[config.mk]
export PLATFORM = ihp-sg13g2
export DESIGN_NAME = toggle_edge_collector_flat
export DESIGN_NICKNAME = d
export VERILOG_FILES = /design/src/rtl/toggle_edge_collector_if.sv /design/src/rtl/toggle_edge_collector.sv /design/src/flat_wrapper.sv
export SDC_FILE = /design/constraint.sdc
export NUM_CORES = 1
export LEC_CHECK = 0
export BUFFER_PORTS_ARGS = -buffer_cell sg13g2_buf_2
export CAP_MARGIN = 20
export CORE_MARGIN = 24
export CORE_UTILIZATION = 50
export DETAILED_ROUTE_END_ITERATION = 10
export MAX_ROUTING_LAYER = Metal4
export PLACE_DENSITY = 0.81
export SETUP_SLACK_MARGIN = 0.15
export SLEW_MARGIN = 10
export SYNTH_ARGS = -nofsm -noshare
export SYNTH_HDL_FRONTEND = slang
export SYNTH_SLANG_ARGS = --single-unit
[constraint.sdc]
create_clock -name gbl_clk -period 8.8 [get_ports gbl_clk]
set_input_delay 0.44 -clock gbl_clk [delete_from_list [all_inputs] [get_ports gbl_clk]]
set_output_delay 0.44 -clock gbl_clk [all_outputs]
set_load 0.02 [all_outputs]
[src/rtl/toggle_edge_collector_if.sv]
`default_nettype none
// ============================================================================
// toggle_edge_collector_if : monitored vector, first-hit pulses, index stream
// Revision: 1.0
// ============================================================================
interface toggle_edge_collector_if #(
   parameter int WIDTH = 52
);
   localparam int NPTS  = 2 * WIDTH;
   localparam int CNT_W = $clog2(NPTS + 1);

   logic [WIDTH-1:0] sig;
   logic             clear;
   logic [NPTS-1:0]  valid;
   logic             idx_valid;
   logic             idx_ready;
   logic [63:0]      idx;
   logic [CNT_W-1:0] covered_cnt;
   logic             all_covered;

   modport master (
      output sig, clear, idx_ready,
      input  valid, idx_valid, idx, covered_cnt, all_covered
   );

   modport slave (
      input  sig, clear, idx_ready,
      output valid, idx_valid, idx, covered_cnt, all_covered
   );
endinterface
`default_nettype wire

[src/rtl/toggle_edge_collector.sv]
`default_nettype none
// ============================================================================
// toggle_edge_collector : sticky per-bit rise/fall cover with first-hit pulses
// and an optional serial index drain (enabled by TOGGLE_INDEX_STREAM_EN).
// Revision: 1.0
// ============================================================================
module toggle_edge_collector #(
   parameter int          WIDTH       = 52,
   parameter logic [63:0] COVER_INDEX = 64'd0,
   parameter logic [63:0] COVER_TOTAL = 64'd28338
) (
   input  wire logic              gbl_clk,
   input  wire logic              reset,
   toggle_edge_collector_if.slave bus
);
   localparam int NPTS  = 2 * WIDTH;
   localparam int CNT_W = $clog2(NPTS + 1);
   localparam int POS_W = (NPTS > 1) ? $clog2(NPTS) : 1;

   generate
      if (COVER_INDEX + 64'(NPTS) > COVER_TOTAL) begin : g_bad_cover_range
         $error("toggle_edge_collector: COVER_INDEX + 2*WIDTH exceeds COVER_TOTAL");
      end
   endgenerate

   logic [WIDTH-1:0] prev_q;
   logic             armed_q;
   logic [NPTS-1:0]  covered_q;
   logic [NPTS-1:0]  valid_q;
   logic [CNT_W-1:0] covered_cnt_q;
   logic             all_covered_q;

   logic [NPTS-1:0]  ev;
   logic [NPTS-1:0]  new_hits;
   logic [CNT_W-1:0] cnt_next;

   // Even point = rise, odd point = fall; nothing counts until armed.
   generate
      for (genvar i = 0; i < WIDTH; i++) begin : g_edge
         assign ev[2*i]   = armed_q & ~prev_q[i] &  bus.sig[i];
         assign ev[2*i+1] = armed_q &  prev_q[i] & ~bus.sig[i];
      end
   endgenerate

   assign new_hits = ev & ~covered_q;
   assign cnt_next = covered_cnt_q + CNT_W'($countones(new_hits));

   always_ff @(posedge gbl_clk) begin
      if (!reset) begin
         prev_q        <= '0;
         armed_q       <= 1'b0;
         covered_q     <= '0;
         valid_q       <= '0;
         covered_cnt_q <= '0;
         all_covered_q <= 1'b0;
      end else begin
         prev_q  <= bus.sig;
         armed_q <= 1'b1;
         if (bus.clear) begin
            covered_q     <= '0;
            valid_q       <= '0;
            covered_cnt_q <= '0;
            all_covered_q <= 1'b0;
         end else begin
            covered_q     <= covered_q | new_hits;
            valid_q       <= new_hits;
            covered_cnt_q <= cnt_next;
            all_covered_q <= (cnt_next == CNT_W'(NPTS));
         end
      end
   end

   assign bus.valid       = valid_q;
   assign bus.covered_cnt = covered_cnt_q;
   assign bus.all_covered = all_covered_q;

`ifdef TOGGLE_INDEX_STREAM_EN
   logic [NPTS-1:0]  pending_q;
   logic             idx_valid_q;
   logic [63:0]      idx_q;

   logic [NPTS-1:0]  pend_lowest;
   logic [POS_W-1:0] pend_pos;
   logic             pend_any;
   logic             load;

   always_comb begin
      pend_pos = '0;
      for (int k = NPTS - 1; k >= 0; k--) begin
         if (pending_q[k]) begin
            pend_pos = POS_W'(k);
         end
      end
   end

   assign pend_lowest = pending_q & (~pending_q + 1'b1);
   assign pend_any    = |pending_q;
   assign load        = ~idx_valid_q | bus.idx_ready;

   // A newly hit point was not pending, so draining and setting never collide.
   always_ff @(posedge gbl_clk) begin
      if (!reset) begin
         pending_q   <= '0;
         idx_valid_q <= 1'b0;
         idx_q       <= '0;
      end else if (bus.clear) begin
         pending_q   <= '0;
         idx_valid_q <= 1'b0;
      end else if (load) begin
         pending_q   <= (pending_q & ~pend_lowest) | new_hits;
         idx_valid_q <= pend_any;
         if (pend_any) begin
            idx_q <= COVER_INDEX + 64'(pend_pos);
         end
      end else begin
         pending_q <= pending_q | new_hits;
      end
   end

   assign bus.idx_valid = idx_valid_q;
   assign bus.idx       = idx_q;
`else
   logic unused_idx_ready;
   assign unused_idx_ready = bus.idx_ready;
   assign bus.idx_valid    = 1'b0;
   assign bus.idx          = 64'd0;
`endif

endmodule
`default_nettype wire

[src/flat_wrapper.sv]
// flat-port wrapper written by rule: the top's interface ports become plain ports
module toggle_edge_collector_flat 
#(
   parameter int          WIDTH       = 52,
   parameter logic [63:0] COVER_INDEX = 64'd0,
   parameter logic [63:0] COVER_TOTAL = 64'd28338
)
  (gbl_clk, reset, bus_sig, bus_clear, bus_idx_ready, bus_valid, bus_idx_valid, bus_idx, bus_covered_cnt, bus_all_covered);
  toggle_edge_collector_if #(.WIDTH(WIDTH)) bus_i ();
  input  wire logic gbl_clk;
  input  wire logic reset;
  input wire logic [$bits(bus_i.sig)-1:0] bus_sig;
  input wire logic [$bits(bus_i.clear)-1:0] bus_clear;
  input wire logic [$bits(bus_i.idx_ready)-1:0] bus_idx_ready;
  output wire logic [$bits(bus_i.valid)-1:0] bus_valid;
  output wire logic [$bits(bus_i.idx_valid)-1:0] bus_idx_valid;
  output wire logic [$bits(bus_i.idx)-1:0] bus_idx;
  output wire logic [$bits(bus_i.covered_cnt)-1:0] bus_covered_cnt;
  output wire logic [$bits(bus_i.all_covered)-1:0] bus_all_covered;
  assign bus_i.sig = bus_sig;
  assign bus_i.clear = bus_clear;
  assign bus_i.idx_ready = bus_idx_ready;
  assign bus_valid = bus_i.valid;
  assign bus_idx_valid = bus_i.idx_valid;
  assign bus_idx = bus_i.idx;
  assign bus_covered_cnt = bus_i.covered_cnt;
  assign bus_all_covered = bus_i.all_covered;
  toggle_edge_collector #(.WIDTH(WIDTH), .COVER_INDEX(COVER_INDEX), .COVER_TOTAL(COVER_TOTAL)) u_core (.gbl_clk(gbl_clk), .reset(reset), .bus(bus_i));
endmodule
== Word level (Yosys, flattened, before mapping) ==
Index checks and enable logic that the tools add are counted.

* Register bits: 269
* Output and inout port bits: 177
* Word-level logic and storage cells: 429

* Add/sub/neg operators: 104
* Equality and inequality tests: 1
* Muxes and demuxes: 1
* Bitwise operators: 316
* Reductions and logical operators: 1

{| class="wikitable"
|+ Operator list
! kind !! count
|-
| 7-bit adder || 52
|-
| 1-bit AND || 208
|-
| 1-bit inverter || 105
|-
| 1-bit by 1-bit adder with 2-bit output || 52
|-
| 104-bit AND || 1
|-
| 104-bit inverter || 1
|-
| 104-bit OR || 1
|-
| 7-bit == test, second input constant || 1
|-
| 2-bit OR reduction || 1
|-
| 1-bit two-way mux || 1
|}

== Depth between registers and ports, before layout ==
Gate-level depths: netlist of the first run.

* Depth in word-level cells: 13
* Gate-level depth with buffers: 27
* Depth with buffers taken out: 21

== Worst setup path after synthesis of the first run ==
No wires, ideal clock.

* Path kind: input-to-reg
* Start point: input port bus_sig[21]
* End point: register u_core.all_covered_q, in the netlist u_core.bus.all_covered
* Setup time: 0.135 ns
* Data arrival time: 3.323 ns
* Slack: 5.342 ns
* Cell stages on the path: 22
* Path buffers: 1
* Cell sequence: nor2b_1 > a22oi_1 > buf_2 > xor2_1 > xor2_1 > xnor2_1 > nand2_1 > xnor2_1 > xnor2_1 > xor2_1 > xor2_1 > a221oi_1 > nor4_2 > and3_2 > or3_1 > a221oi_1 > a21o_2 > a21o_2 > a21oi_2 > o21ai_1 > xor2_1 > nor4_2

* Cells in the longest elaborated chain, start to end: 12
* Elaborated cells between the ends (all ways): 13

{| class="wikitable"
|+ RTL lines
! item !! RTL line !! source
|-
| start, declared || flat_wrapper.sv:12 || <nowiki>input wire logic [$bits(bus_i.sig)-1:0] bus_sig;</nowiki>
|-
| 1-bit inverter || toggle_edge_collector.sv:41 || <nowiki>assign ev[2*i+1] = armed_q & prev_q[i] & ~bus.sig[i];</nowiki>
|-
| 1-bit AND || toggle_edge_collector.sv:41 ||
|-
| 104-bit AND (*) || toggle_edge_collector.sv:45 || <nowiki>assign new_hits = ev & ~covered_q;</nowiki>
|-
| 1-bit by 1-bit adder with 2-bit output (implied by the code) (*) || toggle_edge_collector.sv:46 || <nowiki>assign cnt_next = covered_cnt_q + CNT_W'($countones(new_hits));</nowiki>
|-
| 7-bit adder (implied by the code) (*) (6 in a row) || toggle_edge_collector.sv:46 ||
|-
| 7-bit adder (*) || toggle_edge_collector.sv:46 ||
|-
| 7-bit == test (*) || toggle_edge_collector.sv:68 || <nowiki>all_covered_q <= (cnt_next == CNT_W'(NPTS));</nowiki>
|-
| end signal, assigned || toggle_edge_collector.sv:68 ||
|-
| end, declared || toggle_edge_collector.sv:31 || <nowiki>logic all_covered_q;</nowiki>
|}

Every way passes the cells marked *; elsewhere a longest branch is shown, timed or not.
A chain may end at the register's enable or synchronous reset.

== Worst setup path in the final report of the first run ==
* Start point: register u_core.armed_q
* End point: register u_core.all_covered_q, in the netlist u_core.bus.all_covered

* Cells in the longest elaborated chain, start to end: 12
* Elaborated cells between the ends (all ways): 314

{| class="wikitable"
|+ RTL lines
! item !! RTL line !! source
|-
| start, declared || toggle_edge_collector.sv:27 || <nowiki>logic armed_q;</nowiki>
|-
| start signal, assigned || toggle_edge_collector.sv:51 || <nowiki>armed_q <= 1'b0;</nowiki>
|-
| start signal, assigned || toggle_edge_collector.sv:58 || <nowiki>armed_q <= 1'b1;</nowiki>
|-
| 1-bit AND, on equally long branches (2 in a row) || toggle_edge_collector.sv:40, toggle_edge_collector.sv:41 ||
|-
| 104-bit AND (*) || toggle_edge_collector.sv:45 ||
|-
| 1-bit by 1-bit adder with 2-bit output (implied by the code) || toggle_edge_collector.sv:46 ||
|-
| 7-bit adder (implied by the code) (5 in a row) || toggle_edge_collector.sv:46 ||
|-
| 7-bit adder (implied by the code) (*) || toggle_edge_collector.sv:46 ||
|-
| 7-bit adder (*) || toggle_edge_collector.sv:46 ||
|-
| 7-bit == test (*) || toggle_edge_collector.sv:68 ||
|}

Marked as above.

==> results, run 1 <==
- The clock latency on the worst-skew pair is 300 ps.
- The relative area change from synthesis to final layout is 21.3%.
- The worst hold path belongs to the class register to register.
- Of the cells placed in the final design, the portion with a size suffix greater than 1 is 0.127.
- The number of global-route vias before repair is approximately 10,000.
- The placer congestion estimate is ~0.66.
- In this run the most critical hold path is launched from u_core.prev_q[23]$_SDFF_PN0_.
- Entering global routing, the biggest net connects 9 pins.
- The row count is just under 60.
- The global-route wire length before repair is roughly 72 mm.
- The fraction of the cycle the final worst path needs is 0.498.
- The cell family with the largest share of critical-path delay is XOR/XNOR gates.
- TritonCTS built the clock tree.
- The routed design has around 47 mm of wire.
- The sequential element share of the synthesized area is 0.534.
- The net total in the final layout is about 2,000.
- During I/O placement, the number of pins put on the boundary was roughly 230.
- Along the worst hold path, the cell count comes to 1.
- Counting tap cells, the placed design contains a total of 1,851 instances.
- Detailed placement finished with a half-perimeter wire length of between 30 and 40 mm.
- The maximum frequency from static timing analysis is between 200 and 250 MHz.
- The type of element capturing the critical path is a register.
- The max-capacitance violation count is 0.
- The total DRC errors in the routed layout is 0.
- The maximum single-stage delay on the critical path is 290 ps.
- The synthesized cell area is ~0.025 mm2.
- The clock passes through at most 3 buffers.
- Buffers added to address setup during post-CTS repair amount to 0.
- The sequential share of power is 0.442.
- The signal arrival time at the worst endpoint is ~4500 ps.
- The nature of the critical path startpoint is a register.
- The H-tree depth is 3.
- For this floorplan the total number of well-tap instances is 0.
- The worst flop-to-flop path startpoint is u_core.armed_q$_DFF_P_.
- The cell repeated most along the worst path is sg13g2_xnor2_1.
- After floorplanning, the core was sized to cover approximately 0.05 mm2.
- Prior to clock tree synthesis, the placed netlist has a worst setup slack of roughly 4400 ps.
- The floorplan step defined a die boundary enclosing about 0.073 mm2.
- The finished cells cover 0.0299 mm2.
- The count of input and output buffers is between 150 and 200.
- The clock root buffer is sg13g2_buf_8.
- The count of synthesis-stage warnings from yosys is 1.
- The critical path starts at u_core.armed_q$_DFF_P_.
- The required time of the critical path is between 8000 and 9000 ps.
- At the pin with the least slew margin, the transition time is between 500 and 600 ps.
- The count of hold buffers inserted by post-cts repair is 0.
- Dividing the detail-routed wire length by the instance count gives 24.7 um.
- Using the TritonRoute via totals, the vias-per-cell ratio works out to between 5 and 6.
- Of the total power, the clock network draws 0.284.
- The power density relative to cell area is around 130 mW/mm2.
- The overall via count from detail_route is between 10,000 and 15,000.
- For this block, wires on Metal2 add up to ~26 mm.
- The clock drives around 270 sinks.
- The worst pin sits at a relative slew slack of 0.788.
- From bottom edge to top edge, the die measures around 270 um.
- The die width is approximately 270 um.
- The post-synthesis area per instance is roughly 17 um2.
- The type of the setup path with the least slack is register to register.
- The clock-pin slew of the registers on the worst-case setup and hold paths is 30 ps.
- The count of endpoints failing setup in the final report is 0.
- The cell-internal power is between 2000 and 3000 uW.
- The path with the worst hold slack has its endpoint at u_core.bus.valid[46]$_SDFF_PP0_.
- Counting flops and latches in the post-synthesis netlist gives ~270.
- The combinational group share of total power is 0.274.
- Of the total power, the share spent switching nets is 0.255.
- In this run the register-to-register setup slack is 4420 ps.
- The detailed router finished its first iteration with approximately 460 violations.
- In the post-synthesis netlist, the biggest area contributors are sg13g2_dfrbpq_1 (53%), sg13g2_nor2b_1 (5.5%), sg13g2_xnor2_1 (5.4%).
- Excluding fillers, the count of instances in the completed layout stands at between 1,500 and 2,000.
- The leading area contributor after synthesis is sg13g2_dfrbpq_1.
- In this run the worst path has a maximum fanout of 8.
- The repair_antennas step left the layout with diodes totalling 0.
- The post-layout utilization of the core is 0.616.
- The effective utilization at floorplan is 0.508.
- Across the VDD grid, the largest voltage drop is around 2.6 mV.
- The run finished with clean final reports.
- The cell count of the worst reg-to-reg path is 24.
- The worst path needs 4380 ps of the cycle, external delays included.
- In this run the remaining antenna-violating nets after routing total 0.
- In the post-route analysis, the smallest setup slack over all paths is 4420 ps.
- In the detailed route, the total length drawn on Metal3 is 19.6 mm.
- Clock tree synthesis inserted a total of 43 buffers.
- Traced cell by cell, the critical path runs through buf_1 -> buf_1 -> buf_1 -> buf_1 -> buf_1 -> nor2b_1 -> a22oi_1 -> xnor2_1 -> xnor2_1 -> xnor2_1 -> o21ai_1 -> xnor2_1 -> xnor2_1 -> xnor2_1 -> xnor2_1 -> xor2_1 -> a21oi_2 -> and2_1 -> a221oi_1 -> a21o_2 -> a21oi_2 -> o21ai_1 -> xor2_1 -> nor4_2.
- The number of hold-slack violations in the final timing report came to 0.
- The initial antenna violation count is 0.
- The number of max-fanout violations in the final report was 0.
- The number of pins exceeding their max-slew limit in the final report came to 0.
- The endpoint of the worst-slack reg-to-reg timing path is u_core.bus.all_covered$_SDFF_PP0_.
- The buffers plus inverters on the worst setup path is 5.
- Wire segments on Metal4 add up to between 1 and 1.5 mm in the final route.
- The cell area after placement is around 0.028 mm2.
- Among all stages on the critical path, the largest delay is contributed by sg13g2_xnor2_1.
- The leakage power of the design is around 1.3 uW.
- Synthesis produced 1,418 cells.
- The worst clock skew is around 12 ps.
- The total of cells resized after clock tree synthesis is 0.
- The combined global-route utilization of all metal layers is 0.114.
- The area fraction of the dominant cell type after synthesis is 0.534.
- For the final routed database, the setup TNS stands at 0 ps.
- The synthesized netlist contains between 40 and 50 unique library cells.
- The detailed-routing iteration count for the pre-antenna-repair pass is 4.
- Setup repair after global routing left no endpoint under its margin.
- After global routing the overflow that remains totals 0.
- In this run the power spent charging and discharging nets is 993 uW.
registers in the layout (all words and copies together), names as in the netlist:
register / count
u_core.armed_q: 1
u_core.bus.all_covered: 1
u_core.bus.covered_cnt: 7
u_core.bus.valid: 104
u_core.prev_q: 52
u_core.covered_q: 104
worst max path at each step:
stage | to | cells after the start
floorplan | u_core.bus.all_covered$_SDFF_PP0_ | 22
detailed placement | u_core.bus.all_covered$_SDFF_PP0_ | 24
global placement | u_core.bus.all_covered$_SDFF_PP0_ | 24
global route | u_core.bus.all_covered$_SDFF_PP0_ | 25
CTS | u_core.bus.all_covered$_SDFF_PP0_ | 24
finish | u_core.bus.all_covered$_SDFF_PP0_ | 24
through the flow:
step                hold WS (ps)  total power (uW)
floorplan                    252              2630
global placement             263              2760
finish                       276              3890
CTS                          272              3890
global route                 266              4050
detailed placement           265              2790
cell families (layout without fill, tap and decap cells):
logic type | after synthesis | in the layout | synth area share
other | 2 | 334 | 0.000588
buffers and inverters | 213 | 364 | 0.0667
xor gates and xnor gates | 130 | 130 | 0.0764
AOI/OAI and AO/OA | 257 | 257 | 0.114
DFF | 269 | 269 | 0.534
and+or+nand+nor | 542 | 542 | 0.205
muxes | 5 | 5 | 0.00375
routing by layer:
| metal | share of wire | vias to the layer above | global-route usage |
|---|---|---|---|
| Metal5 | 0 | - | - |
| Metal4 | 0.024 | 0 | 0.00106 |
| Metal3 | 0.42 | 205 | 0.126 |
| Metal2 | 0.56 | 4488 | 0.212 |
| Metal1 | - | 5529 | - |
cells in the final DEF, fill, tap and decap left out, types with 3 or more instances in the layout:
cell type,n
sg13g2_inv_1,85
sg13g2_or3_1,4
sg13g2_buf_2,166
sg13g2_buf_16,40
sg13g2_nand2_1,47
sg13g2_nor4_2,3
sg13g2_nor2b_2,6
sg13g2_and4_1,35
sg13g2_a21oi_1,49
sg13g2_xor2_1,38
sg13g2_tielo,65
sg13g2_mux2_1,4
sg13g2_nor3_1,42
sg13g2_or2_1,18
sg13g2_buf_1,62
sg13g2_a221oi_1,8
sg13g2_a22oi_1,46
sg13g2_nor2b_1,150
sg13g2_xnor2_1,92
sg13g2_dfrbpq_1,269
sg13g2_nor3_2,3
sg13g2_nor2_1,82
sg13g2_nand2b_1,26
sg13g2_o21ai_1,61
sg13g2_buf_8,10
sg13g2_a21o_1,86
sg13g2_nand3_1,14
sg13g2_a21oi_2,5
sg13g2_tiehi,269
sg13g2_and2_1,67
sg13g2_nor4_1,36
final cells by class:
cell class | count | area, um2
fill | 2439 | 18700
sequential | 269 | 13200
multi-input combinational | 934 | 9850
tie | 334 | 2420
clock buffer | 50 | 2050
timing repair buffer | 228 | 1960
inverter | 86 | 481
Yosys cell counts (all sizes together):
cell,n
and4,35
mux2,5
a21o,88
nor2b,156
buf,127
nand3,14
nand2b,26
o21ai,61
and3,4
nor4,39
nor3,45
a22oi,46
or2,18
nand4,2
tiehi,1
tielo,1
inv,86
a21oi,54
xnor2,92
and2,67
or3,4
a221oi,8
dfrbpq,269
nor2,83
nand2,48
nand3b,1
xor2,38
worst reg2reg max path: cells and delay by family (launching register included):
kind,cells,stage delay [ps]
buffers and inverters,5,950
AND/OR/NAND/NOR,3,410
AO/OA/AOI/OAI,7,970
XOR/XNOR,9,1660
flip-flops,1,270
power groups by stage:
stage / registers (uW) / logic (uW) / clock network, uW
2_1_floorplan: 1740 / 890 / 0
3_3_place_gp: 1730 / 1030 / 0
3_5_place_dp: 1740 / 1050 / 0
4_1_cts: 1720 / 1060 / 1120
5_1_grt: 1720 / 1170 / 1160
6_report: 1720 / 1070 / 1110
Power figures use the tool's default switching activity.
==> run 2, diff against run 1 <==
--- a/config.mk
+++ b/config.mk
@@ -5,13 +5,14 @@
 export SDC_FILE = /design/constraint.sdc
 export NUM_CORES = 1
 export LEC_CHECK = 0
+export ABC_AREA = 1
 export BUFFER_PORTS_ARGS = -buffer_cell sg13g2_buf_2
 export CAP_MARGIN = 20
 export CORE_MARGIN = 24
 export CORE_UTILIZATION = 50
 export DETAILED_ROUTE_END_ITERATION = 10
 export MAX_ROUTING_LAYER = Metal4
-export PLACE_DENSITY = 0.81
+export PLACE_DENSITY = 0.85
 export SETUP_SLACK_MARGIN = 0.15
 export SLEW_MARGIN = 10
 export SYNTH_ARGS = -nofsm -noshare
==> constraint.sdc (replaced) <==
create_clock -name gbl_clk -period 3.6 [get_ports gbl_clk]
set_input_delay 0.18 -clock gbl_clk [delete_from_list [all_inputs] [get_ports gbl_clk]]
set_output_delay 0.18 -clock gbl_clk [all_outputs]
set_load 0.02 [all_outputs]
==> run 2 against run 1 <==
Against the previous run:
- the flow now finishes with violations (setup timing)
- sequential cell count unchanged
- cell count up 15%
- clock power up 140%
- critical path depth up 22
- register-to-register slack worse by 4700 ps
- sequential share of layout area down 2.3 points
- synthesized cell count up 5.9%
- via count up 11%
- clock skew down 4.2 ps
- core utilization up 5.4 points
- design area up 5.4%
- largest cell class unchanged
- largest power group unchanged
- highest routed layer unchanged
==> results, run 2 <==
- The post-route antenna net violation count is 0.
- The commonest cells after synthesis are sg13g2_dfrbpq_1 (269), sg13g2_nand2_1 (213), sg13g2_nor2_1 (195), sg13g2_inv_1 (180), sg13g2_nand3_1 (139).
- The post-route setup TNS is -806 ps.
- The tool flagged a number of max-cap violations equal to 0.
- The fraction of final layout cells with drive strength greater than 1 is 0.175.
- Of all nets on the critical path, the largest fanout is 8.
- Entering global routing, the biggest net connects 9 pins.
- The number of standard cells in the final layout excluding fillers is 2,189.
- The worst setup path is launched from a register.
- The post-synthesis area per instance is about 16 um2.
- VDD sags by at most ~16 mV.
- The area of the placeable core is about 0.047 mm2.
- The placer congestion estimate is ~0.63.
- The tightest slew margin relative to the limit is 0.888.
- The checks that failed: setup timing.
- The number of antenna cells inserted is 0.
- The clock latency on the worst-skew pair is roughly 300 ps.
- The via density per instance is just over 5.
- The cell area after placement is 0.0277 mm2.
- On the final layout, the worst clock skew is 7.30 ps.
- The detailed placement HPWL is 37.9 mm.
- For this run, the number of Yosys warnings is 1.
- For this run, the total global-route usage over all layers was measured as 0.120.
- The maximum single-stage delay on the critical path is ~230 ps.
- The number of hold-slack violations in the final timing report is 0.
- The synthesized cell area is around 0.024 mm2.
- The leakage power of the design is ~1.2 uW.
- The area of the multi-input gates is approximately 0.0092 mm2.
- The total DRC errors in the routed layout is 0.
- The number of global-route vias before repair is roughly 11,000.
- In this run the horizontal extent of the chip is 267 um.
- Based on the critical path, the design can be clocked at up to about 260 MHz.
- The count of boundary I/O pins is between 200 and 250.
- The library cells used most frequently in the layout, excluding fill and tap cells, are sg13g2_tiehi (269), sg13g2_dfrbpq_1 (268), sg13g2_buf_1 (208).
- The net total in the final layout is between 2,000 and 2,500.
- The number of max-fanout violations in the final report is 0.
- At the pin with the least slew margin, the transition time is about 280 ps.
- The clock-pin slew of the registers on the worst-case setup and hold paths is 30 ps.
- The type of element capturing the critical path is a register.
- The clock net in this run drives a total of roughly 270 sinks.
- The footprint of the flip-flops and latches is between 0.01 and 0.015 mm2.
- Relative to the synthesized area, the layout overhead comes to 31.5%.
- The leading cell type by number of instances after synthesis is sg13g2_dfrbpq_1.
- The power density relative to cell area is between 300 and 400 mW/mm2.
- For this run, the detailed router's first-pass iteration total came to 5.
- The routed wire length is 51.8 mm.
- The run finished, with violations left.
- The most frequently used flop master after synthesis is sg13g2_dfrbpq_1.
- The share of synthesized area in the top cell type comes to 0.549.
- After detailed routing, the average wire length per cell comes to 23.7 um.
- The type of the setup path with the least slack is register to register.
- The final non-filler cell area is around 0.032 mm2.
- Hold timing on the final database bottoms out at a slack of approximately 35 ps.
- The number of pins exceeding their max-slew limit in the final report is 0.
- The routed design uses 18.5 mm of Metal3 wire.
- The H-tree was split into 3 levels.
- The initialized floorplan defines 57 standard-cell rows.
- The commonest non-fill, non-tap cell in the layout is sg13g2_tiehi.
- The worst hold path belongs to the class primary input to register.
- The detailed router put a total of 30.2 mm of wire on Metal2.
- The height of the chip is 267 um.
- The leading area contributor after synthesis is sg13g2_dfrbpq_1.
- The number of cells in the design after placement is 1,991.
- The count of different cell masters after synthesis is 31.
- The first global-routing pass estimated between 70 and 80 mm of wire.
- The required time of the critical path is 3770 ps.
- The largest individual stage delay along the critical path comes from the cell sg13g2_dfrbpq_2.
- The sequential element share of the synthesized area is 0.549.
- In this run, synthesis produced a sequential element count of around 270.
- Buffers placed on the I/O ports in this run total around 170.
- The initial antenna violation count is 0.
- The number of well-tap cells placed is 0.
- The initial utilization of the core area, before any placement, comes to 0.509.
- The routed wire length on Metal4 is ~3.1 mm.
- The number of DRC violations after detailed-routing iteration 0 is 790.
- The post-route minimum period is between 3000 and 4000 ps.
- Setup repair after global routing could not meet its margin everywhere.
- The clock root buffer is sg13g2_buf_8.
- In the finished design, the share of the clock period the worst path needs comes to 1.07.
- Across all layers, the routed design uses about 11,000 vias.
- The CTS tree is done.
- In the post-synthesis netlist, the biggest area contributors are sg13g2_dfrbpq_1 (55%), sg13g2_nand2_1 (6.4%), sg13g2_nor2_1 (5.9%).
- Setup violations remaining at the end of the flow were counted as 6.
- The setup slack after layout is -269 ps.
- The fill cell instance count of the final layout is about 2,200.
- The cell repeated most along the worst path is sg13g2_buf_1.
- Counting the buffers created by CTS gives 43.
- The die covers 0.0714 mm2.
- The signal arrival time at the worst endpoint is 4040 ps.
- Summed over all layers, the global routing overflow is 0.
- In the synthesized netlist, the number of instances is between 1,500 and 2,000.
- The deepest clock path buffer count is 3.
## run 2: layout make-up
type,count,share of cell area
repair buffers,413,0.117
clock buffers,50,0.0649
tie cells,334,0.0768
flip-flops and latches,269,0.417
inverters,184,0.0323
multi-input cells,939,0.292
## run 2: metal layers
layer / share of wire / vias up / global-route usage
Metal5: 0 / - / -
Metal4: 0.060 / 0 / 0.000538
Metal3: 0.36 / 452 / 0.117
Metal2: 0.58 / 4953 / 0.242
Metal1: - / 5951 / -
## run 2: critical path, delay by kind of cell (launching register included)
kind	cells	cell delay, ps
DFF	1	230
buffers and inverters	44	3280
and+or+nand+nor	2	230
## run 2: where the power goes
part | total [uW] | switching [uW] | internal [uW]
sequential | 4200 | 30.1 | 4170
clock | 2710 | 898 | 1810
combinational | 2860 | 1600 | 1260
## run 2: logic make-up after synthesis
group           share of synthesized area
compound gates                     0.0734
xor+xnor                           0.0598
buf+inv                            0.0830
flops                               0.549
other cells                      0.000604
simple gates                        0.234
## run 2: worst paths after layout
check | slack (ps) | endpoint | startpoint | cells after the start
max | -270 | u_core.bus.valid[76]$_SDFF_PP0_ | u_core.armed_q$_DFF_P_ | 46
min | 40 | u_core.prev_q[19]$_SDFF_PN0_ | bus_sig[19] | 3
max reg2reg | -270 | u_core.bus.valid[76]$_SDFF_PP0_ | u_core.armed_q$_DFF_P_ | 46
min reg2reg | 300 | u_core.covered_q[43]$_SDFF_PP0_ | u_core.covered_q[43]$_SDFF_PP0_ | 2
## run 2: metrics by stage
| stage | utilization | worst slack [ps] | power [uW] |
|---|---|---|---|
| final | 0.669 | -269 | 9770 |
| after global routing | 0.669 | -467 | 10200 |
| after global placement | 0.588 | 133 | 6490 |
| after detailed placement | 0.588 | -108 | 6590 |
| after floorplan | - | 457 | 6000 |
| after CTS | 0.647 | 130 | 9420 |
## run 2: timing repair
| action | 4_1_cts | 5_1_grt |
|---|---|---|
| pin swaps | 79 | 85 |
| endpoints found under the hold margin | 0 | 1 |
| setup buffers | 56 | 91 |
| resized for setup | 57 | 66 |
| hold buffers | 0 | 1 |
| endpoints found under the setup margin | 6 | 7 |
==> run 3, diff against run 2 <==
--- a/config.mk
+++ b/config.mk
@@ -8,6 +8,7 @@
 export ABC_AREA = 1
 export BUFFER_PORTS_ARGS = -buffer_cell sg13g2_buf_2
 export CAP_MARGIN = 20
+export CORE_ASPECT_RATIO = 1.5
 export CORE_MARGIN = 24
 export CORE_UTILIZATION = 50
 export DETAILED_ROUTE_END_ITERATION = 10
==> run 3 against run 2 <==
Against the previous run:
- the run still ends with setup timing unresolved
- cell count shrank 0.91%
- total power shrank 4.1%
- global-route usage rose by 0.73 points
- clock skew grew 2.2 ps
- sequential cell count unchanged
- design area is 0.41% lower
- count of clock-buffer cells in the layout stayed put
- largest cell class unchanged
==> results, run 3 (same netlist as run 2, synthesis figures left out) <==
- Tap insertion was completed with 0 tapcells.
- Setup total negative slack on the finished layout was measured at -835 ps.
- The maximum single-stage delay on the critical path is ~220 ps.
- The detailed router placed 11,300 vias in this run.
- The worst clock skew is 9.48 ps.
- At the pin with the least slew margin, the transition time is between 300 and 400 ps.
- The detail route stage leaves a number of antenna-violating nets equal to 0.
- The later pin in the worst-skew pair is clocked with a latency of ~310 ps.
- The post-route minimum period is between 3000 and 4000 ps.
- Summing all placed instances gives a cell area of 0.0276 mm2.
- The H-tree depth is 3.
- The worst register-to-register path ends at u_core.covered_q[24]$_SDFF_PP0_.
- TritonCTS created between 40 and 50 clock buffers.
- The worst setup path is captured at a register.
- The cell count of the worst reg-to-reg path is 52.
- The first global-routing pass estimated 75.9 mm of wire.
- The required time of the critical path is about 3800 ps.
- The startpoint identified for the worst register-to-register timing path is u_core.armed_q$_DFF_P_.
- For this run the aggregate overflow at the end of global routing stands at 0.
- The checks that failed: setup timing.
- TritonCTS built the clock tree.
- Across all setup checks in the final design, the least slack found is -309 ps.
- After the last flow step, the layout net total stands at about 2,200.
- The via density per instance is 5.20.
- At the worst endpoint, the arrival time is between 4000 and 5000 ps.
- The run finished, with violations left.
- The cell family with the largest share of critical-path delay is buffers and inverters.
- Row generation in the floorplan step produced 70 rows.
- The number of pins exceeding their max-slew limit in the final report is 0.
- The layout has around 2,200 filler cells.
- STA classifies the critical path startpoint as a register.
- The tightest slew margin relative to the limit is 0.862.
- The number of max-fanout violations in the final report came to 0.
- The type of the setup path with the least slack is register to register.
- The launching element of the worst setup path is u_core.armed_q$_DFF_P_.
- The initial antenna violation count is 0.
- The deepest clock path buffer count is 3.
- The post-layout utilization of the core is 0.665.
- The number of DRC violations after detailed-routing iteration 0 is 730.
- The first detailed-routing pass took 5 iterations.
- In the final layout, the share of cells above drive strength 1 is 0.151.
- The path class of the tightest hold or removal check is primary input to register.
- The buffers plus inverters on the worst setup path is between 40 and 50.
- The tool flagged a number of max-cap violations equal to 0.
- The floorplan die area is 0.0718 mm2.
- Timing would allow up to approximately 260 MHz.
- The maximum vdd drop is between 5 and 6 mV.
- The count of boundary I/O pins is approximately 230.
- Setup violations remaining at the end of the flow were counted as 6.
- The destination of the critical timing path is u_core.covered_q[24]$_SDFF_PP0_.
- The area of the placeable core is approximately 0.047 mm2.
- In this run the horizontal extent of the chip is around 230 um.
- The tree is rooted in a sg13g2_buf_8.
- Along the worst path, the maximum fanout reaches 4.
- The analysis attributes to cell leakage a power of 1.20 uW.
- The combined global-route utilization of all metal layers is 0.127.
- The number of hold-slack violations in the final timing report is 0.
- The post-detailed-route wirelength per cell is 23.9 um.
- The clock-pin slew of the registers on the worst-case setup and hold paths is roughly 20 ps.
- The congestion estimate from routability-driven global placement came to about 0.70.
- In this run the vertical extent of the chip is approximately 320 um.
- The fraction of the cycle the final worst path needs is 1.09.
- Entering global routing, the biggest net connects 9 pins.
- The total number of clock tree sinks is 269.
- The number of global-route vias before repair is about 11,000.
- The repair_antennas step left the layout with diodes totalling 0.
- The power density relative to cell area is 298 mW/mm2.
- The total DRC errors in the routed layout is 0.
- Counting buffers and inverters, the worst setup path is 52 cells deep.
- Leaving out fill and tap cells, the most frequent cell in the layout is sg13g2_tiehi.
- The final non-filler cell area is roughly 0.031 mm2.
- Setup repair after global routing could not meet its margin everywhere.
- The cell with the largest stage delay on the worst path is sg13g2_dfrbpq_2.
- The top cell types in the final layout, fill and taps aside, are sg13g2_tiehi (269), sg13g2_dfrbpq_1 (268), sg13g2_nand2_1 (201).
- The relative area change from synthesis to final layout is 30.9%.
- The wire-length estimate of the detail-placed layout is about 38 mm.
- The count of input and output buffers is 166.
- The cell repeated most along the worst path is sg13g2_buf_1.
- The effective utilization at floorplan is 0.508.
- The flop-to-flop setup slack is -310 ps.
- The routed design has ~52 mm of wire.
## run 3: changes by cell type in the layout (fill, tap and decap cells not counted), sizes merged
| cell | delta |
|---|---|
| dlygate4sd3 | +40 |
| buf | -60 |
## run 3: worst min-delay path by stage
stage,from,depth (start not counted),end
after global placement,u_core.covered_q[60]$_SDFF_PP0_,2,u_core.covered_q[60]$_SDFF_PP0_
after CTS,bus_sig[18],3,u_core.prev_q[18]$_SDFF_PN0_
after floorplan,reset,0,u_core.armed_q$_DFF_P_
after global routing,bus_sig[29],3,u_core.prev_q[29]$_SDFF_PN0_
after detailed placement,u_core.covered_q[34]$_SDFF_PP0_,2,u_core.covered_q[34]$_SDFF_PP0_
final,bus_sig[37],3,u_core.prev_q[37]$_SDFF_PN0_
## run 3: layout make-up
cell class / count / area, um2 / area share
flip-flops and latches: 269 / 13200 / 0.419
multi-input cells: 939 / 8970 / 0.285
repair buffers: 393 / 3810 / 0.121
tie cells: 334 / 2420 / 0.0771
clock buffers: 50 / 2050 / 0.0652
inverters: 184 / 1010 / 0.0322
## run 3: metal layers
metal,wire [um],up-vias,part of all wire,global-route usage
Metal5,0,-,0,-
Metal4,2790,0,0.054,0.00442
Metal3,18500,430,0.36,0.117
Metal2,30500,4938,0.59,0.262
Metal1,-,5921,-,-
## run 3: through the flow
stage	hold WS, ps	std cells	setup WS (ps)	power, uW
floorplan	212	1833	457	6000
global placement	287	1967	46.9	6290
detailed placement	292	1968	-239	6370
CTS	0.231	2131	87.0	9250
global route	1.81	2169	-552	9770
finish	40.1	2169	-309	9370
## run 3: tightest hold or removal path, delay by kind of cell
family,cells,cell delay (ps)
buffers and inverters,2,100
and+or+nand+nor,1,30
## run 3: power breakdown
| part | switching, uW | internal, uW |
|---|---|---|
| clock network | 894 | 1810 |
| registers | 30.8 | 4170 |
| logic | 1430 | 1040 |
| total | 2350 | 7020 |
## run 3: repair_timing
action,in CTS,in global routing
setup buffers,91,19
pin swaps,63,34
endpoints found under the hold margin,22,19
endpoints found under the setup margin,6,8
gates resized for setup,32,26
hold buffers,22,19
